**src/rtl/rr_mux4_tx.sv**
```systemverilog
// rr_mux4_tx: four-channel round-robin serialiser with channel select and valid toward a 1-to-4 demux
module rr_mux4_tx #(
  parameter int WIDTH = 8
) (
  input  logic               clk,
  input  logic               rst_n,
  input  logic [3:0]         in_valid,
  output logic [3:0]         in_ready,
  input  logic [4*WIDTH-1:0] in_data,
  output logic               out_valid,
  input  logic               out_ready,
  output logic [1:0]         out_sel,
  output logic [WIDTH-1:0]   out_data
);
  typedef enum logic {EMPTY, FULL} state_t;
  state_t     state;
  logic [1:0] ptr;
  logic [1:0] grant;
  logic       load_ok;
  always_comb begin
    grant = ptr;
    for (int k = 3; k >= 0; k--) if (in_valid[ptr + 2'(k)]) grant = ptr + 2'(k);
  end
  assign load_ok   = (state == EMPTY) || out_ready;
  assign in_ready  = (rst_n && load_ok && |in_valid) ? 4'b0001 << grant : 4'b0000;
  assign out_valid = state == FULL;
  always_ff @(posedge clk) begin
    if (!rst_n) begin
      state    <= EMPTY;
      ptr      <= 2'd0;
      out_sel  <= 2'd0;
      out_data <= '0;
    end else if (|in_ready) begin
      state    <= FULL;
      ptr      <= grant + 2'd1;
      out_sel  <= grant;
      out_data <= in_data[grant*WIDTH +: WIDTH];
    end else if (out_ready) begin
      state <= EMPTY;
    end
  end
endmodule

```
**config.mk**
```make
export PLATFORM = asap7
export DESIGN_NAME = rr_mux4_tx
export DESIGN_NICKNAME = d
export VERILOG_FILES = /design/src/rtl/rr_mux4_tx.sv
export SDC_FILE = /design/constraint.sdc
export NUM_CORES = 1
export LEC_CHECK = 0
export BUFFER_PORTS_ARGS = -buffer_cell BUFx3_ASAP7_75t_R
export CAP_MARGIN = 25
export CELL_PAD_IN_SITES_DETAIL_PLACEMENT = 1
export CELL_PAD_IN_SITES_GLOBAL_PLACEMENT = 2
export CORE_MARGIN = 1.2
export CORE_UTILIZATION = 31
export CORNER = BC
export CTS_BUF_LIST = BUFx4_ASAP7_75t_R
export DETAILED_ROUTE_END_ITERATION = 6
export PLACE_DENSITY_LB_ADDON = 0.1
export SETUP_SLACK_MARGIN = 15.0
export SLEW_MARGIN = 20
export SYNTH_ARGS = -nofsm -noshare
export SYNTH_HDL_FRONTEND = slang
export SYNTH_SLANG_ARGS = --single-unit
```
**constraint.sdc**
```tcl
# times in ps, capacitances in fF
create_clock -name clk -period 295 [get_ports clk]
set_clock_uncertainty 10 [all_clocks]
set_input_delay 29.5 -clock clk [delete_from_list [all_inputs] [get_ports clk]]
set_output_delay 29.5 -clock clk [all_outputs]
set_load 0.5 [all_outputs]
```
==> results of run 1 <==
## worst max-delay path: stages (launching register included)
cell	delay (ps)
DFFHQNx1	62
INVx3	26
AO21x1	26
AO221x2	42
AND3x1	19
BUFx3	12
## cells in the final DEF, fill, tap and decap left out, types with 2 or more instances in the layout
cell,n
NOR2x1,4
AO21x1,4
OA21x2,19
AOI21x1,2
NAND2x1,2
AND3x1,5
AND2x2,3
OA211x2,2
BUFx4,4
AO222x2,8
BUFx3,54
INVx1,14
DFFHQNx1,13
AO22x1,17
## power by group
group	leakage (uW)	internal (uW)	total (uW)	switching (uW)
logic	0.00893	82.9	144	61.0
clock network	0.000304	32.3	55.3	23.0
registers	0.00209	87.9	97.4	9.59
## sequential cells by signal (all words and copies together) (netlist names)
name       flops
out_data       8
out_sel        2
out_valid      1
ptr            2
## cells by family after synthesis
group                     count (synthesis)
and+or+nand+nor                          17
buffers and inverters                    24
AOI/OAI and AO/OA                        58
xor gates and xnor gates                  1
DFF                                      13
## worst max-delay path by stage
stage                                to  slack, ps  cells after the start           startpoint
6_report                    in_ready[2]         31                      5  ptr[1]$_SDFFE_PN0P_
5_1_grt                     in_ready[0]         21                      5  ptr[1]$_SDFFE_PN0P_
4_1_cts                     in_ready[0]         30                      5  ptr[1]$_SDFFE_PN0P_
3_5_place_dp   out_data[1]$_SDFFE_PN0P_         67                      5  ptr[1]$_SDFFE_PN0P_
3_3_place_gp   out_data[1]$_SDFFE_PN0P_         71                      5  ptr[1]$_SDFFE_PN0P_
2_1_floorplan               in_ready[1]         96                      7  ptr[1]$_SDFFE_PN0P_
## routing by layer
layer,share of wire,track usage,vias to the layer above
M1,-,-,530
M2,0.37,0.1085,683
M3,0.45,0.1070,93
M4,0.10,0.02740,29
M5,0.080,0.02946,0
M6,0,0,0
M7,0,0,-
## area by class of cell
class                           count  area [sq um]
Tap cell                           48         1.400
Fill cell                         305         23.72
Inverter                           15        0.6853
Multi-Input combinational cell     76         8.938
Sequential cell                    13         3.791
Timing Repair Buffer               55         4.797
Clock buffer                        4        0.4082
## timing repair
action                                 in CTS  in global routing
hold buffers                                1                  0
setup buffers                               0                  0
endpoints found under the hold margin       1                  0
setup endpoints to repair                   0                  0
## stage by stage
step | power [uW] | cells | utilization
after floorplan | 209.9 | 113 | -
after CTS | 298.7 | 211 | 0.4577
final | 296.7 | 211 | 0.4577
after global routing | 308.8 | 211 | 0.4577
after global placement | 242.7 | 206 | 0.4467
after detailed placement | 244.6 | 206 | 0.4467
==> out/results.ini, run 1 <==
[timing]
min_period_ps=264.0
period_share=0.8951
worstMarginPinSlew_ps=86.62
rsz0062_at_grt=false
setup_viol=0
slew_violations=0
max_freq_ghz=3.787
maxSlewHeadroom=0.7293
tns_ps=0
setup_ws_ps=30.96
holdWs_ps=3.101
hold_viol=0

[logic_synthesis]
yosysUniqueCellTypes=27
yosysWarnings=1
avgSynthCellArea_sq_um=0.1270
synthSimpleGateAreaFrac=0.1087
netlist_instances=113
synth-xor-area-share=0.01118
async_reset_ff_frac=0
synth-seq-cells=13
synth_top_cell_area_share=0.2642
ys.flop_type=DFFHQNx1
synth_seq_area_share=0.2642
synth_comb_area_leader=compound AO/OA/AOI/OAI gates
synth_compound_area_frac=0.5030
synth_area_leaders=DFFHQNx1 26%, AO22x1 16%, OA21x2 14%
yosysMostFrequentCell=OA21x2
synth_nets=152
netlist_area_sq_um=14.35
yosysTopAreaCell=DFFHQNx1
synthTopCellsByCount=19 x OA21x2, 17 x AO22x1, 14 x INVx1, 13 x DFFHQNx1, 8 x AO222x2
synth_fa_ha_area_frac=0

[place]
gp_congestion=0.5131
dpl.hpwl_microns=320.6
place_area_sq_um=19.54
port_buffers=53
dpl_worst_slack_ps=67.34

[global_routing]
track_usage=0.05574
grt.overflow.total=0
grt_pass1_vias=1360
grt_start_max_net_pins=21
grt_pass1_wl_microns=608

[power_and_ir_drop]
power.density_nw_per_um2=14820
p_leak_uw=0.01132
ir_worst_vdd_v=0.002612

[worst_setup_path]
reg2reg_from=ptr[1]$_SDFFE_PN0P_
rr_worst_depth=5
crit_fanout=20
worst-endpoint-required_ps=256
path_class=flop to primary output
r2r_end=out_data[7]$_SDFFE_PN0P_
r2r_setup_slack_ps=72
critPathLaunchType=flop
cp_data_arrival_time_ps=225
worstSetupEndpointType=primary output

[routing]
drtIter0Drc=15
route.m4.wl_microns=39
wl_microns=386
route.detailed.drc=0
vias=1335
ant_nets=0
drt_first_pass_iters=3
wl_m2_microns=142
via_per_inst=6.327
wl_per_cell_microns=1.829
wl_m3_microns=173

[final_layout]
fin_nets=203
drive_gt1_frac=0.5951
synthToLayoutAreaGrowth_pct=39.53
n_antenna_cell=0
final_area_sq_um=20.02

[clock_tree]
cts_buffer_depth=2
insertion_delay_ps=36
htreeDepth=1
post_cts_resized=0
cts.sinks=13
cts_buffers=3
cts_tree=done
clk_pin_slew_worst_paths_ps=13
cts_root_buf=BUFx4

[min_path]
min_from=out_ready
hold-path-cell-count=3
holdPathEnd=out_valid$_SDFFE_PN0P_
min_path_type=primary input to flop

[die]
num_rows=24
start_util=0.3280
core_sq_um=43.74
io_pins=54
die_w_microns=9.202
die_area_sq_um=84.68
die_y_microns=9.202

[outcome]
status=finished, final reports clean

[flow_run]
max_cap_viol_count=0

(Power assumes the default switching activity.)
==> run 2: changes to the inputs <==
--- a/config.mk
+++ b/config.mk
@@ -13,6 +13,7 @@
 export CORE_UTILIZATION = 31
 export CORNER = BC
 export CTS_BUF_LIST = BUFx4_ASAP7_75t_R
+export CTS_CLUSTER_SIZE = 25
 export DETAILED_ROUTE_END_ITERATION = 6
 export PLACE_DENSITY_LB_ADDON = 0.1
 export SETUP_SLACK_MARGIN = 15.0
==> constraint.sdc (replaced) <==
# times in ps, capacitances in fF
create_clock -name clk -period 327 [get_ports clk]
set_clock_uncertainty 10 [all_clocks]
set_input_delay 32.7 -clock clk [delete_from_list [all_inputs] [get_ports clk]]
set_output_delay 32.7 -clock clk [all_outputs]
set_load 0.5 [all_outputs]
==> out/results.ini, run 2 (synthesis gave the netlist of run 1 again) <==
[power_and_ir_drop]
ir_worst_vdd_v=0.002722  ; was 0.002612 V
power.density_nw_per_um2=13320  ; was 14820 nW/um^2
p_leak_uw=0.01125  ; was 0.01132 uW

[clock_tree]
clk_pin_slew_worst_paths_ps=13  ; about the same
cts_root_buf=BUFx4  ; unchanged
htreeDepth=1  ; unchanged
cts_tree=done  ; unchanged
postCtsSetupBuffers=0  ; unchanged
cts.sinks=13  ; unchanged
insertion_delay_ps=36  ; about the same
cts_buffers=3  ; unchanged
cts_buffer_depth=2  ; unchanged

[die]
core_sq_um=43.74  ; unchanged
io_pins=54  ; unchanged
die_w_microns=9.202  ; unchanged
die_y_microns=9.202  ; unchanged
num_rows=24  ; unchanged
start_util=0.3280  ; unchanged
die_area_sq_um=84.68  ; unchanged

[final_layout]
top_register=out_data  ; unchanged
drive_gt1_frac=0.5926  ; was 0.5951
reg_top3=out_data (8), out_sel (2), ptr (2)  ; unchanged
largest_reg_flops=8  ; unchanged
synthToLayoutAreaGrowth_pct=38.92  ; was 39.53%
mostFrequentLayoutCells=53 x BUFx3, 19 x OA21x2, 17 x AO22x1, 14 x INVx1, 13 x DFFHQNx1  ; was 54 x BUFx3, 19 x OA21x2, 17 x AO22x1, 14 x INVx1, 13 x DFFHQNx1
layout_commonest_cell=BUFx3  ; unchanged
final_area_sq_um=19.93  ; was 20.02 sq um
fin_nets=202  ; was 203
n_antenna_cell=0  ; unchanged
fillers=313  ; was 305
seq_area_sq_um=3.791  ; unchanged
multi_input_area_sq_um=8.938  ; unchanged

[timing]
tns_ps=0  ; unchanged
slew_violations=0  ; unchanged
max_freq_ghz=3.533
worstMarginPinSlew_ps=83.28  ; was 86.62 ps
maxSlewHeadroom=0.7398  ; was 0.7293
setup_viol=0  ; unchanged
hold_viol=0  ; unchanged
rsz0062_at_grt=false  ; unchanged
min_period_ps=283.1
period_share=0.8656

[place]
gp_congestion=0.4960  ; was 0.5131
port_buffers=53  ; unchanged
dpl.hpwl_microns=320.9  ; was 320.6 microns
place_area_sq_um=19.45  ; was 19.54 sq um

[routing]
route.detailed.drc=0  ; unchanged
wl_microns=387  ; was 386 microns
vias=1292  ; was 1335
ant_nets=0  ; unchanged
via_per_inst=6.152  ; was 6.327
wl_per_cell_microns=1.843  ; was 1.829 microns
drtIter0Drc=10  ; was 15
drt_first_pass_iters=2  ; was 3

[worst_setup_path]
r2r_setup_slack_ps=105  ; was 72 ps
slowest_stage=DFFHQNx1  ; unchanged
worst-endpoint-required_ps=284  ; was 256 ps
worstSetupEndpointType=primary output  ; unchanged
crit_chain=INVx3 > AO21x1 > AOI21x1 > AND2x2 > AND3x1 > BUFx3  ; was INVx3 > AO21x1 > AO221x2 > AND3x1 > BUFx3
critPathLaunchType=flop  ; unchanged
crit_fanout=18  ; was 20
cp_data_arrival_time_ps=240  ; was 225 ps
path_class=flop to primary output  ; unchanged
cpPeakStageDelay_ps=62  ; about the same

[global_routing]
grt_pass1_wl_microns=622  ; was 608 microns
grt.overflow.total=0  ; unchanged
grt_start_max_net_pins=21  ; unchanged
track_usage=0.05675  ; was 0.05574
grt_pass1_vias=1360  ; unchanged

[flow_run]
max_cap_viol_count=0  ; unchanged

[outcome]
status=finished, final reports clean  ; unchanged

[min_path]
min_path_type=primary input to flop  ; unchanged

==> run 2: changes by cell type in the layout (fill, tap and decap cells not counted) <==
cell,previous run,this run
BUFx3,54,53
==> run 2: final timing paths <==
kind / end / cells past startpoint / from
worst min-delay path: out_valid$_SDFFE_PN0P_ / 3 / out_ready
worst max-delay path: in_ready[3] / 6 / ptr[1]$_SDFFE_PN0P_
worst max register to register: out_data[2]$_SDFFE_PN0P_ / 5 / ptr[1]$_SDFFE_PN0P_
worst min register to register: out_sel[0]$_SDFFE_PN0P_ / 2 / out_sel[0]$_SDFFE_PN0P_
==> run 2: through the flow <==
stage	utilization	hold slack, ps	power [uW]	setup slack (ps)	instances
floorplan	-	22.93	189.3	124.7	113
global placement	0.4447	34.11	217.8	85.03	205
detailed placement	0.4447	34.74	219.5	81.09	205
CTS	0.4557	5.923	268.3	40.36	210
global route	0.4557	6.227	277.6	32.20	210
finish	0.4557	6.673	265.5	43.94	210
==> run 2: layer usage <==
metal  routed length (microns)  global-route usage  vias to the layer above
M2                         139              0.1066                      656
M6                           0                   0                        0
M7                           0                   0                        -
M1                           -                   -                      528
M5                          30             0.03093                        0
M3                         179              0.1088                       79
M4                          37             0.03165                       29
==> run 2: layout make-up <==
cell class              instances  area share
inverters                      15     0.03438
well taps                      48     0.07023
flip-flops and latches         13      0.1902
clock buffers                   4     0.02048
multi-input cells              76      0.4484
repair buffers                 54      0.2363
==> run 2: critical path: cells and delay by family (launching register included) <==
family | cells | cell delay (ps)
buffers and inverters | 2 | 38
AOI/OAI and AO/OA | 2 | 59
DFF | 1 | 62
and+or+nand+nor | 2 | 44
==> run 2: repair_timing <==
item                      CTS  global route
resized for setup           0             0
hold endpoints to repair    1             0
hold buffers                1             0
==> run 2: power breakdown <==
part / switching, uW / leakage, uW / internal (uW) / total [uW]
Combinational: 54.5 / 0.00886 / 73.7 / 128
Clock: 20.3 / 0.000304 / 29.1 / 49.4
Sequential: 8.60 / 0.00209 / 79.3 / 87.9
Total: 83.4 / 0.0113 / 182 / 265
